--- src/rtl/demux_1to8_regbank.sv ---
// Write-side register bank for the 8-to-1 datapath mux: one handshaked write stream
// fanned out into eight registers. Optional macro REG0_ZERO_EN hardwires register 0 to zero.
module demux_1to8_regbank #(
    parameter int               WIDTH      = 16,
    parameter logic [WIDTH-1:0] INIT_VALUE = '0
) (
    input  logic             clk,
    input  logic             rst,
    input  logic             wr_valid,
    output logic             wr_ready,
    input  logic [2:0]       wr_sel,
    input  logic [1:0]       wr_op,
    input  logic [WIDTH-1:0] wr_data,
    output logic [WIDTH-1:0] out0,
    output logic [WIDTH-1:0] out1,
    output logic [WIDTH-1:0] out2,
    output logic [WIDTH-1:0] out3,
    output logic [WIDTH-1:0] out4,
    output logic [WIDTH-1:0] out5,
    output logic [WIDTH-1:0] out6,
    output logic [WIDTH-1:0] out7,
    output logic [7:0]       dirty,
    input  logic [7:0]       ack,
    output logic [7:0]       wr_count,
    output logic             fsm_state
);

    typedef enum logic {SWEEP = 1'b0, RUN = 1'b1} state_t;

    // Handshake: a write is accepted on a rising edge where wr_valid && wr_ready;
    // wr_sel/wr_op/wr_data are sampled on that edge, result visible the next cycle.

`ifdef REG0_ZERO_EN
    localparam logic [WIDTH-1:0] REG0_INIT = '0;
`else
    localparam logic [WIDTH-1:0] REG0_INIT = INIT_VALUE;
`endif

    state_t           state;
    logic [2:0]       sweep_idx;
    logic [WIDTH-1:0] regs [8];

    logic             accept;
    logic             wr_hit;
    logic [WIDTH-1:0] wr_val;
    logic [7:0]       set_mask;

    assign accept    = wr_valid && wr_ready;
    assign fsm_state = state;

    always_comb begin
        wr_hit = 1'b0;
        wr_val = regs[wr_sel];
        if (accept) begin
            case (wr_op)
                2'b00: begin wr_val = wr_data;                wr_hit = 1'b1; end
                2'b01: begin wr_val = regs[wr_sel] + wr_data; wr_hit = 1'b1; end
                2'b10: begin wr_val = '0;                     wr_hit = 1'b1; end
                default: wr_hit = 1'b0;
            endcase
        end
`ifdef REG0_ZERO_EN
        // Register 0 absorbs writes: still counted, but never changes or turns dirty.
        if (wr_sel == 3'd0) wr_hit = 1'b0;
`endif
        set_mask = wr_hit ? (8'b1 << wr_sel) : 8'b0;
    end

    always_ff @(posedge clk) begin
        if (rst) begin
            for (int i = 0; i < 8; i++) regs[i] <= (i == 0) ? REG0_INIT : INIT_VALUE;
            dirty     <= 8'b0;
            wr_count  <= 8'b0;
            wr_ready  <= 1'b0;
            state     <= SWEEP;
            sweep_idx <= 3'd0;
        end else begin
            case (state)
                SWEEP: begin
                    regs[sweep_idx] <= (sweep_idx == 3'd0) ? REG0_INIT : INIT_VALUE;
                    sweep_idx       <= sweep_idx + 3'd1;
                    dirty           <= 8'b0;
                    if (sweep_idx == 3'd7) begin
                        state    <= RUN;
                        wr_ready <= 1'b1;
                    end
                end
                RUN: begin
                    if (wr_hit) regs[wr_sel] <= wr_val;
                    // A set on the same edge as its ack takes priority.
                    dirty <= (dirty & ~ack) | set_mask;
                    if (accept) wr_count <= wr_count + 8'd1;
                end
                default: begin
                    state    <= SWEEP;
                    wr_ready <= 1'b0;
                end
            endcase
        end
    end

    assign out0 = regs[0];
    assign out1 = regs[1];
    assign out2 = regs[2];
    assign out3 = regs[3];
    assign out4 = regs[4];
    assign out5 = regs[5];
    assign out6 = regs[6];
    assign out7 = regs[7];

endmodule
--- config.mk ---
export PLATFORM = asap7
export DESIGN_NAME = demux_1to8_regbank
export DESIGN_NICKNAME = d
export VERILOG_FILES = /design/src/rtl/demux_1to8_regbank.sv
export SDC_FILE = /design/constraint.sdc
export NUM_CORES = 1
export LEC_CHECK = 0
export ABC_AREA = 1
export CAP_MARGIN = 20
export CORE_UTILIZATION = 45
export CORNER = TC
export CTS_CLUSTER_SIZE = 12
export DETAILED_ROUTE_END_ITERATION = 6
export DONT_BUFFER_PORTS = 1
export PLACE_DENSITY_LB_ADDON = 0.08
export SETUP_SLACK_MARGIN = 5.0
export SLEW_MARGIN = 40
export SYNTH_ARGS = -nofsm -noshare
export SYNTH_HDL_FRONTEND = slang
export SYNTH_SLANG_ARGS = --single-unit
export TNS_END_PERCENT = 20
--- constraint.sdc ---
# times in ps, capacitances in fF
create_clock -name clk -period 430 [get_ports clk]
set_input_delay 64.5 -clock clk [delete_from_list [all_inputs] [get_ports clk]]
set_output_delay 64.5 -clock clk [all_outputs]
set_load 1 [all_outputs]
### Word level (Yosys, flattened, before mapping)

Memory sizes are Yosys's and may differ from the RTL's.
Cells that the tools add are included.

| operators by class | value |
|---|---|
| $add $sub $neg | 3 |
| eq/ne operators | 3 |
| shifts and indexed selects | 1 |
| muxes and demuxes | 23 |
| bitwise logic cells | 4 |
| reduce and logical (&&, ||, !) cells | 7 |

Operators with widths:

| operator | number |
|---|---|
| two-way mux 16 bit | 3 |
| one-hot mux 16 bit (3 select lines) | 1 |
| OR reduction 16 bit | 2 |
| adder 16 bit | 1 |
| one-hot mux 8 bit (2 select lines) | 1 |
| two-way mux 1 bit | 15 |
| adder 8 x 1 -> 8 bit, second input constant | 1 |
| bitwise AND 8 bit | 1 |
| two-way mux 8 bit | 1 |
| NOT 8 bit | 1 |
| OR 8 bit | 1 |
| << shifter 1 x 3 -> 8 bit, first input constant | 1 |
| two-way mux 3 bit | 2 |
| AND reduction 2 bit | 2 |
| adder 3 x 1 -> 3 bit, second input constant | 1 |
| equality test 3 bit, second input constant | 1 |
| OR reduction 3 bit | 1 |
| equality test 2 x 1 -> 1 bit, second input constant | 1 |
| equality test 2 bit, second input constant | 1 |
| zero test 2 bit | 1 |
| logical AND 1 bit | 1 |
| NOT 1 bit | 1 |

| word-level totals | value |
|---|---|
| flip-flop bits (word level) | 21 |
| RAM bits | 128 |
| input port bits | 32 |
| word-level logic and storage cells | 47 |
| memories | 1 |

Memory list:

| name | words | width | rd ports | clocked after Yosys merged registers in | wr ports | RTL line | source |
|---|---|---|---|---|---|---|---|
| regs | 8 | 16 | 9 | 0 | 8 | 41 | `logic [WIDTH-1:0] regs [8];` |

### Longest topological paths before layout

Gate-level depths: netlist of run 1.

| depth | value |
|---|---|
| word-level depth | 10 |
| mapped depth | 19 |
| depth with buffers taken out | 17 |

### Worst setup path before layout of run 1

OpenSTA, ideal clock, no wires.

| timing | value |
|---|---|
| path kind | input to register |
| start | input wr_sel[0] |
| end | memory regs[3][14] |
| setup time | 21.3 ps |
| data arrival time | 422.2 ps |
| path slack | -13.5 ps |
| cell stages on the path | 19 |
| path buffers | 3 |
| cell sequence | BUFx12f BUFx12f BUFx6f NOR2x1 OAI21x1 AOI21x1 INVx1 NAND2x1 FAx1 INVx1 NAND3x1 NOR2x1 OAI21x1 NOR2x1 OAI21x1 NAND2x1 OAI21x1 NAND2x2 OAI21x1 |

RTL lines:

| item | RTL line | source |
|---|---|---|
| start, declared | 11 | `input logic [2:0] wr_sel,` |
| end, declared | 41 |  |

==> reports/qor.yml, run 1 <==
cpMostUsedCell: "OAI21x1"
dpl_cell_area_um2: 152.6
yosys.area.top_type: "DFFHQNx1"
gr-usage-all-layers: 0.1203
initial_utilization: 0.4588
path_delay_family: "compound AO/OA/AOI/OAI gates"
cp_data_arrival_time_ps: 476
clk_pin_slew_ps: 17
port_buffers: 0
slew_headroom: 0.4192
critical_path_class: "in -> reg"
overflow: 0
power.leakage_nw: 152.6
num_io_pins: 178
routed_wl_um: 4009
hp-class: "in -> reg"
drcViolationCount: 0
die_x_um: 20.10
fin_crit_ps: 411.3
yosysWarnings: 1
cts_tree: "built"
layout-area-overhead-vs-synth_pct: 9.749
cts_resized: 0
start_kind: "primary input"
routabilityCongestion: 0.5913
p_per_area_nw_per_um2: 5752
rows: 66
cap_violations: 0
synth_commonest_cells: "INVx1, OAI21x1, NAND2x1"
dpl_worst_slack_ps: -37.14
grt_pass1_vias: 9769
grt_max_degree: 90
setup_viol: 0
rsz0062_at_grt: "no"
cp_num_buf_inv: 4
crit_slowest_cell: "INVx8"
dp_hpwl_um: 2996
synth_most_common_cell: "INVx1"
avgSynthCellArea_um2: 0.1168
synth_top_area_frac: 0.2946
min_period_over_period: 0.9565
slew_viol_final: 0
fin_ws_ps: 18.70
wire_per_inst_um: 2.683
synth_top_flop_cell: "DFFHQNx1"
grt_pass1_wl_um: 5878
yosysUniqueCellTypes: 35
diodes: 0
htree_levels: 4
drtIter0Drc: 111
filler_cell_count: 1846
vias_per_cell: 7.345
max_stage_delay_ps: 39
core-area_um2: 321.4
fin_skew_ps: 9.433
timing.fmax_ghz: 2.431
drive_above_1_share: 0.1681
cts-root-buf: "BUFx4"
status: "finished, final reports clean"
cts_buffers: 17
worst_pin_slew_ps: 185.8
clock_latency_ps: 91
crit_required_ps: 495
final_area_um2: 161.8
end_kind: "flip-flop"
syn_nets: 1295
die_h_um: 20.10
vias: 10974
ir_worst_vdd_mv: 2.608
crit_chain: "INVx8 -> NOR2x1 -> OAI21x1 -> AOI21x1 -> OAI21x1 -> INVx1 -> FAx1 -> INVx1 -> NAND3x1 -> NOR2x1 -> OAI21x1 -> BUFx3 -> OAI21x1 -> AND2x2 -> OAI21x1 -> NAND2x2 -> OAI21x1"
ys_seq_elements: 149
syn_inst: 1262
cts_buffer_depth: 2
ys_seq_area_frac: 0.2946
timing.setup.tns_ps: 0
hold_viol: 0
die_area_um2: 404.1
dr.pass1.iters: 4
ant_nets: 0
final_nets: 1382
synthArstFlopShare: 0
cts_sinks: 149
synth_area_um2: 147.5
r2r_setup_slack_ps: 19
cp_max_fo: 89
yosys-top-cells-area: "DFFHQNx1, OAI21x1, NAND2x1"
-- path summary, 6_finish.rpt --
kind              startpoint           to  depth (start not counted)
hold reg to reg   regs[5][4]   regs[5][4]                          1
setup / recovery   wr_sel[0]  regs[4][10]                         17
setup reg to reg  regs[0][0]  regs[4][10]                         16
hold / removal     wr_sel[1]     dirty[0]                          2
-- cells by family (layout without fill, tap and decap cells) --
kind of cell | count (synthesis) | in the layout | share of synthesized area
AND/OR/NAND/NOR | 412 | 412 | 0.2645
flip-flops | 149 | 149 | 0.2946
AO/OA/AOI/OAI | 374 | 374 | 0.2964
XOR/XNOR | 11 | 11 | 0.01196
adder cells (fa/ha/maj) | 1 | 1 | 0.001384
buffers and inverters | 315 | 415 | 0.1311
-- cell type report --
type | count | area, um2 | share of cell area
multi-input cells | 798 | 84.68 | 0.5232
flip-flops and latches | 149 | 43.45 | 0.2685
clock buffers | 19 | 4.243 | 0.02622
clock inverters | 13 | 2.552 | 0.01577
repair buffers | 126 | 11.63 | 0.07189
inverters | 257 | 11.43 | 0.07063
well taps | 132 | 3.849 | 0.02378
-- per-layer routing --
| metal | wire length [um] | GRT usage |
|---|---|---|
| M5 | 165 | 0.03390 |
| M2 | 1630 | 0.2828 |
| M3 | 1824 | 0.2291 |
| M6 | 0 | 0 |
| M4 | 389 | 0.04247 |
| M7 | 0 | 0 |
-- layout by cell type (no fill, tap or decap), types with 2 or more instances in the layout --
cell,count
XOR2x2,10
AO21x1,11
BUFx2,22
NAND2x1,191
BUFx6f,10
NOR3x1,3
CKINVDCx5p33,3
INVx8,3
AOI21x1,86
NOR2x1,145
INVx1,250
BUFx24,2
BUFx3,92
OAI22x1,17
AND3x1,13
INVx2,6
AND2x2,19
DFFHQNx1,149
OA21x2,15
OAI21x1,200
NAND3x1,24
NOR2x2,2
OA211x2,3
AO32x1,34
CKINVDCx6p67,2
INVx5,4
BUFx10,17
NAND2x2,13
AO22x1,7
-- worst reg2reg max path, stage by stage (launching register included) --
cell and delay (ps):
DFFHQNx1 59, NOR2x1 19, OAI21x1 21, AOI21x1 17, OAI21x1 26, INVx1 17
FAx1 23, INVx1 19, NAND3x1 29, NOR2x1 17, OAI21x1 24, BUFx3 24
OAI21x1 12, AND2x2 24, OAI21x1 17, NAND2x2 27, OAI21x1 18
-- stage by stage --
stage	hold WS [ps]	std cells	utilization	total power, mW
global route	3.056	1494	0.5035	0.9492
CTS	3.110	1487	0.5009	0.9336
global placement	57.05	1433	0.4748	0.5109
floorplan	55.07	1262	-	0.5179
finish	5.904	1494	0.5035	0.9309
detailed placement	58.67	1433	0.4748	0.5111
-- where the power goes --
part           total (mW)  leakage, nW  internal (mW)  switching, mW
Clock               0.433         8.39          0.231          0.202
Combinational      0.0874          112         0.0279         0.0593
Sequential          0.411         32.6          0.411       0.000379
-- flip-flops by register name, summed over array words and instances (netlist names) --
name	flops
dirty	8
fsm_state	1
regs	128
sweep_idx	3
wr_count	8
wr_ready	1
-- what timing repair did --
item,in CTS,in global routing
endpoints found under the setup margin,0,8
hold buffers,22,0
setup buffers,0,6
hold endpoints to repair,11,0
No activity file was read; power rests on OpenSTA's default activity.
==> run 2: changes to the inputs <==
Settings changed: BUFFER_PORTS_ARGS set to -buffer_cell BUFx3_ASAP7_75t_R, DONT_BUFFER_PORTS 1 to unset.
==> run 2 against run 1 <==
First-iteration DRC count grew 16%; design area grew 10%; total power grew 0.83%; largest power group is now registers; combinational power grew 37%.
==> reports/qor.yml, run 2 (same netlist as run 1, synthesis figures left out) <==
regMostFlops: "regs"  # unchanged
p_sw_mw: 0.2624  # was 0.2618 mW
timing.hold.ws_ps: 8.085  # was 5.904 ps
p_per_area_nw_per_um2: 5260  # was 5752 nW/um2
dpl_worst_slack_ps: -37.70  # was -37.14 ps
min_period_over_period: 0.9505  # was 0.9565
timing.fmax_ghz: 2.447  # was 2.431 GHz
grt_pass1_wl_um: 6029  # was 5878 um
final_cell_mix: "BUFx3, INVx1, OAI21x1"  # was INVx1, OAI21x1, NAND2x1
max_stage_delay_ps: 65  # was 39 ps
power.leakage_nw: 185.2  # was 152.6 nW
layout-area-overhead-vs-synth_pct: 21.02  # was 9.749%
ir_worst_vdd_mv: 2.361  # was 2.608 mV
cts-root-buf: "BUFx4"  # unchanged
cts_tree: "built"  # unchanged
die_area_um2: 404.1  # unchanged
core-area_um2: 321.4  # unchanged
cp_data_arrival_time_ps: 479  # was 476 ps
htree_levels: 4  # unchanged
cts_buffer_depth: 2  # unchanged
fin_crit_ps: 408.7  # was 411.3 ps
clock_latency_ps: 87  # was 91 ps
die_x_um: 20.10  # unchanged
crit_chain: "NOR2x1 -> OAI21x1 -> AOI21x1 -> OAI21x1 -> INVx1 -> FAx1 -> INVx1 -> NAND3x1 -> NOR2x1 -> OAI21x1 -> NOR2x1 -> OAI21x1 -> NAND2x1 -> OAI21x1 -> NAND2x2 -> OAI21x1"  # was INVx8 -> NOR2x1 -> OAI21x1 -> AOI21x1 -> OAI21x1 -> INVx1 -> FAx1 -> INVx1 -> NAND3x1 -> NOR2x1 -> OAI21x1 -> BUFx3 -> OAI21x1 -> AND2x2 -> OAI21x1 -> NAND2x2 -> OAI21x1
fin_ws_ps: 21.30  # was 18.70 ps
cts_resized: 0  # unchanged
slew_viol_final: 0  # unchanged
worstHoldStart: "rst"  # was wr_sel[1]
drive_above_1_share: 0.2709  # was 0.1681
dp_hpwl_um: 3165  # was 2996 um
vias_per_cell: 6.998  # was 7.345
slew_headroom: 0.4052  # was 0.4192
clk_pin_slew_ps: 17  # about the same
num_io_pins: 178  # unchanged
clockPowerShare: 0.434  # was 0.465
power_frac_seq: 0.439  # was 0.441
diodes: 0  # unchanged
dpl_cell_area_um2: 171.8  # was 152.6 um2
vias: 11799  # was 10974
fin_skew_ps: 6.208  # was 9.433 ps
placed_cells: 1645  # was 1433
gr-usage-all-layers: 0.1210  # was 0.1203
final_cells: 1686  # was 1494
path_delay_family: "compound AO/OA/AOI/OAI gates"  # unchanged
rows: 66  # unchanged
initial_utilization: 0.4588  # unchanged
largest_reg_flops: 128  # unchanged
cp_max_fo: 8  # was 89
min_to: "sweep_idx[1]"  # was dirty[0]
cap_violations: 0  # unchanged
drtIter0Drc: 129  # was 111
wire_per_inst_um: 2.374  # was 2.683 um
final_common_cell: "BUFx3"  # was INVx1
reg2reg_from: "regs[5][0]"  # was regs[0][0]
p_int_mw: 0.6760  # was 0.6690 mW
hold_viol: 0  # unchanged
routed_wl_um: 4002  # was 4009 um
timing.setup.tns_ps: 0  # unchanged
end_kind: "flip-flop"  # unchanged
rsz0062_at_grt: "no"  # unchanged
start_kind: "flip-flop"  # was primary input
drcViolationCount: 0  # unchanged
critical_path_class: "reg -> reg"  # was in -> reg
setup_viol: 0  # unchanged
comb_power_share: 0.127  # was 0.094
hold_depth: 3  # was 2
worst_pin_slew_ps: 190.3  # was 185.8 ps
ant_nets: 0  # unchanged
reg_top3: "regs x128, dirty x8, wr_count x8"  # unchanged
r2r_cells: 16  # unchanged
cts_sinks: 149  # unchanged
hp-class: "in -> reg"  # unchanged
die_h_um: 20.10  # unchanged
r2r_setup_slack_ps: 21  # was 19 ps
p_total_mw: 0.9387  # was 0.9309 mW
swShare: 0.2796  # was 0.2812
status: "finished, final reports clean"  # unchanged
fin_util: 0.5553  # was 0.5035
dr.pass1.iters: 4  # unchanged
r2r_end: "regs[3][14]"  # was regs[4][10]
port_buffers: 177  # was 0
filler_cell_count: 1899  # was 1846
final_area_um2: 178.5  # was 161.8 um2
routabilityCongestion: 0.5932  # was 0.5913
grt_max_degree: 41  # was 90
crit_required_ps: 501  # was 495 ps
cp_num_buf_inv: 2  # was 4
crit_slowest_cell: "DFFHQNx1"  # was INVx8
overflow: 0  # unchanged
final_nets: 1574  # was 1382
cts_buffers: 17  # unchanged
cpMostUsedCell: "OAI21x1"  # unchanged
grt_pass1_vias: 10754  # was 9769
run 2: layout make-up:
cell class	instances	area, um2	area share
multi-input cells	798	84.68	0.4745
well taps	132	3.849	0.02157
clock inverters	10	1.648	0.009232
flip-flops and latches	149	43.45	0.2435
repair buffers	318	29.04	0.1627
clock buffers	22	4.359	0.02443
inverters	257	11.43	0.06405
run 2: power by group through the flow:
stage / clock, mW / combinational (mW) / sequential [mW]
after floorplan: 0 / 0.0917 / 0.426
after global placement: 0 / 0.118 / 0.426
after detailed placement: 0 / 0.118 / 0.426
after global routing: 0.424 / 0.124 / 0.411
final: 0.407 / 0.120 / 0.412
after CTS: 0.410 / 0.119 / 0.412
run 2: worst max path at each step:
stage	depth (start not counted)	startpoint	slack [ps]	endpoint
floorplan	19	wr_sel[0]	-2	regs[3][14]
global placement	18	wr_sel[0]	-34	regs[0][14]
detailed placement	17	wr_sel[0]	-38	regs[2][14]
CTS	16	regs[4][0]	19	regs[4][14]
global route	16	regs[5][0]	6	regs[3][14]
finish	16	regs[5][0]	21	regs[3][14]
run 2: routing by layer:
metal	routed length [um]	global-route usage	vias to the layer above
M7	0	0	-
M4	325	0.03308	129
M3	1845	0.2282	627
M6	0	0	0
M2	1720	0.3017	6491
M1	-	-	4552
M5	111	0.02800	0
run 2: repair_timing:
| item | CTS | global route |
|---|---|---|
| hold endpoints to repair | 7 | 1 |
| hold buffers | 7 | 1 |
| setup buffers | 0 | 1 |
| setup endpoints to repair | 0 | 8 |
run 2: worst reg2reg max path, stage delays in order (launching register included):
cell      delay [ps]
DFFHQNx1          65
NOR2x1            20
OAI21x1           17
AOI21x1           17
OAI21x1           21
INVx1             17
FAx1              23
INVx1             18
NAND3x1           29
NOR2x1            17
OAI21x1           24
NOR2x1            23
OAI21x1           16
NAND2x1           12
OAI21x1           24
NAND2x2           25
OAI21x1           24
==> run 3: changes to the inputs <==
Settings changed: CORE_MARGIN set to 1.
Clock period 430 ps to 523 ps, I/O delays scaled along.
==> run 3 against run 2 <==
Cell count decreased by 6.7%; clock skew increased by 0.77 ps; sequential power decreased by 18%; non-clock buffer count decreased by 113; critical path depth increased by 1; worst hold slack improved by 9.7 ps; first-iteration DRC count increased by 16%; largest cell class unchanged; critical endpoint is now regs[3][7]; critical path type is now in -> reg; global-route usage decreased by 0.17 points.
==> reports/qor.yml, run 3 (same netlist as run 1, synthesis figures left out) <==
status: "finished, final reports clean"  # unchanged
die_x_um: 20.10  # unchanged
gr-usage-all-layers: 0.1193  # was 0.1210
p_total_mw: 0.7682  # was 0.9387 mW
ir_worst_vdd_mv: 2.012  # was 2.361 mV
drtIter0Drc: 150  # was 129
crit_required_ps: 594  # was 501 ps
cts_buffer_depth: 2  # unchanged
comb_power_share: 0.111  # was 0.127
reg2reg_from: "regs[0][0]"  # was regs[5][0]
cp_data_arrival_time_ps: 507  # was 479 ps
drcViolationCount: 0  # unchanged
p_sw_mw: 0.2129  # was 0.2624 mW
cts_buffers: 17  # unchanged
placed_cells: 1539  # was 1645
routed_wl_um: 3974  # was 4002 um
routabilityCongestion: 0.5903  # was 0.5932
cts-root-buf: "BUFx4"  # unchanged
p_per_area_nw_per_um2: 4567  # was 5260 nW/um2
p_int_mw: 0.5551  # was 0.6760 mW
vias: 11404  # was 11799
hp-class: "in -> reg"  # unchanged
final_cells: 1573  # was 1686
cp_max_fo: 19  # was 8
reg_top3: "regs x128, dirty x8, wr_count x8"  # unchanged
power_frac_seq: 0.440  # was 0.439
r2r_setup_slack_ps: 97  # was 21 ps
critical_path_class: "in -> reg"  # was reg -> reg
cts_tree: "built"  # unchanged
cts-hold-fix-buffers: 0  # was 7
fin_ws_ps: 86.64  # was 21.30 ps
rsz0062_at_grt: "no"  # unchanged
slew_headroom: 0.4301  # was 0.4052
worstHoldStart: "ack[5]"  # was rst
end_kind: "flip-flop"  # unchanged
cts_resized: 0  # unchanged
fin_skew_ps: 6.982  # was 6.208 ps
port_buffers: 177  # unchanged
fin_crit_ps: 436.4
clock_latency_ps: 87  # about the same
die_h_um: 20.10  # unchanged
die_area_um2: 404.1  # unchanged
core-area_um2: 321.4  # unchanged
r2r_end: "regs[3][14]"  # unchanged
worst_pin_slew_ps: 182.4  # was 190.3 ps
overflow: 0  # unchanged
r2r_cells: 16  # unchanged
initial_utilization: 0.4588  # unchanged
hold_viol: 0  # unchanged
rows: 66  # unchanged
dpl_worst_slack_ps: 13.09  # was -37.70 ps
cts_sinks: 149  # unchanged
grt_pass1_vias: 10441  # was 10754
timing.hold.ws_ps: 17.83  # was 8.085 ps
hold_depth: 3  # unchanged
grt_pass1_wl_um: 5911  # was 6029 um
clockPowerShare: 0.448  # was 0.434
clk_pin_slew_ps: 16  # was 17 ps
setup_viol: 0  # unchanged
wire_per_inst_um: 2.526  # was 2.374 um
layout-area-overhead-vs-synth_pct: 14.07  # was 21.02%
cap_violations: 0  # unchanged
largest_reg_flops: 128  # unchanged
num_io_pins: 178  # unchanged
drive_above_1_share: 0.2130  # was 0.2709
start_kind: "primary input"  # was flip-flop
min_to: "dirty[5]"  # was sweep_idx[1]
critPathLaunch: "wr_sel[0]"  # was regs[5][0]
timing.fmax_ghz: 2.292
min_period_over_period: 0.8343
power.leakage_nw: 167.8  # was 185.2 nW
swShare: 0.2772  # was 0.2796
final_common_cell: "INVx1"  # was BUFx3
dr.pass1.iters: 4  # unchanged
ant_nets: 0  # unchanged
timing.setup.tns_ps: 0  # unchanged
final_nets: 1461  # was 1574
post-cts-setup-buffers: 0  # unchanged
slew_viol_final: 0  # unchanged
regMostFlops: "regs"  # unchanged
grt_max_degree: 44  # was 41
vias_per_cell: 7.250  # was 6.998
htree_levels: 4  # unchanged
final_cell_mix: "INVx1, OAI21x1, BUFx3"  # was BUFx3, INVx1, OAI21x1
diodes: 0  # unchanged
dp_hpwl_um: 2969  # was 3165 um
-- run 3: worst max-delay path: stages --
cell and delay (ps):
BUFx3 24, BUFx6f 32, BUFx3 45, NOR2x1 23, INVx1 14, AOI21x1 12
OAI21x1 27, INVx1 15, OAI21x1 19, AOI21x1 24, NOR2x1 19, OAI21x1 14
NAND2x1 19, XOR2x2 30, AO21x1 22, NAND2x1 50, OAI21x1 21
-- run 3: how the worst max path moves through the flow --
stage                             end  depth (start not counted)
final                      regs[3][7]                         17
after global routing      regs[3][14]                         16
after CTS                 regs[4][14]                         16
after detailed placement   regs[3][7]                         17
after global placement    regs[3][14]                         18
after floorplan           regs[3][14]                         19
-- run 3: layer usage --
metal | global-route usage | wire length [um] | share of wire | vias up
M1 | - | - | - | 4326
M2 | 0.2867 | 1638 | 0.41 | 6314
M3 | 0.2279 | 1827 | 0.46 | 621
M4 | 0.04027 | 384 | 0.097 | 141
M5 | 0.02740 | 123 | 0.031 | 2
M6 | 0 | 0 | 0 | 0
M7 | 0 | 0 | 0 | -
-- run 3: cell type report --
cell class                      count  area [um2]
Fill cell                        1904       153.2
Multi-Input combinational cell    798       84.68
Sequential cell                   149       43.45
Timing Repair Buffer              205       18.63
Inverter                          257       11.42
Clock buffer                       23       4.651
Tap cell                          132       3.849
Clock inverter                      9       1.531
-- run 3: metrics by stage --
stage | util | cell area, um2
6_report | 0.5234 | 168.2
5_1_grt | 0.5234 | 168.2
4_1_cts | 0.5225 | 167.9
3_5_place_dp | 0.5032 | 161.7
3_3_place_gp | 0.5032 | 161.7
2_1_floorplan | - | 147.5
-- run 3: power groups by stage --
stage,combinational (mW),sequential [mW],clock [mW]
CTS,0.0851,0.339,0.347
floorplan,0.0749,0.350,0
global placement,0.0849,0.350,0
finish,0.0854,0.338,0.345
detailed placement,0.0850,0.350,0
global route,0.0890,0.338,0.357
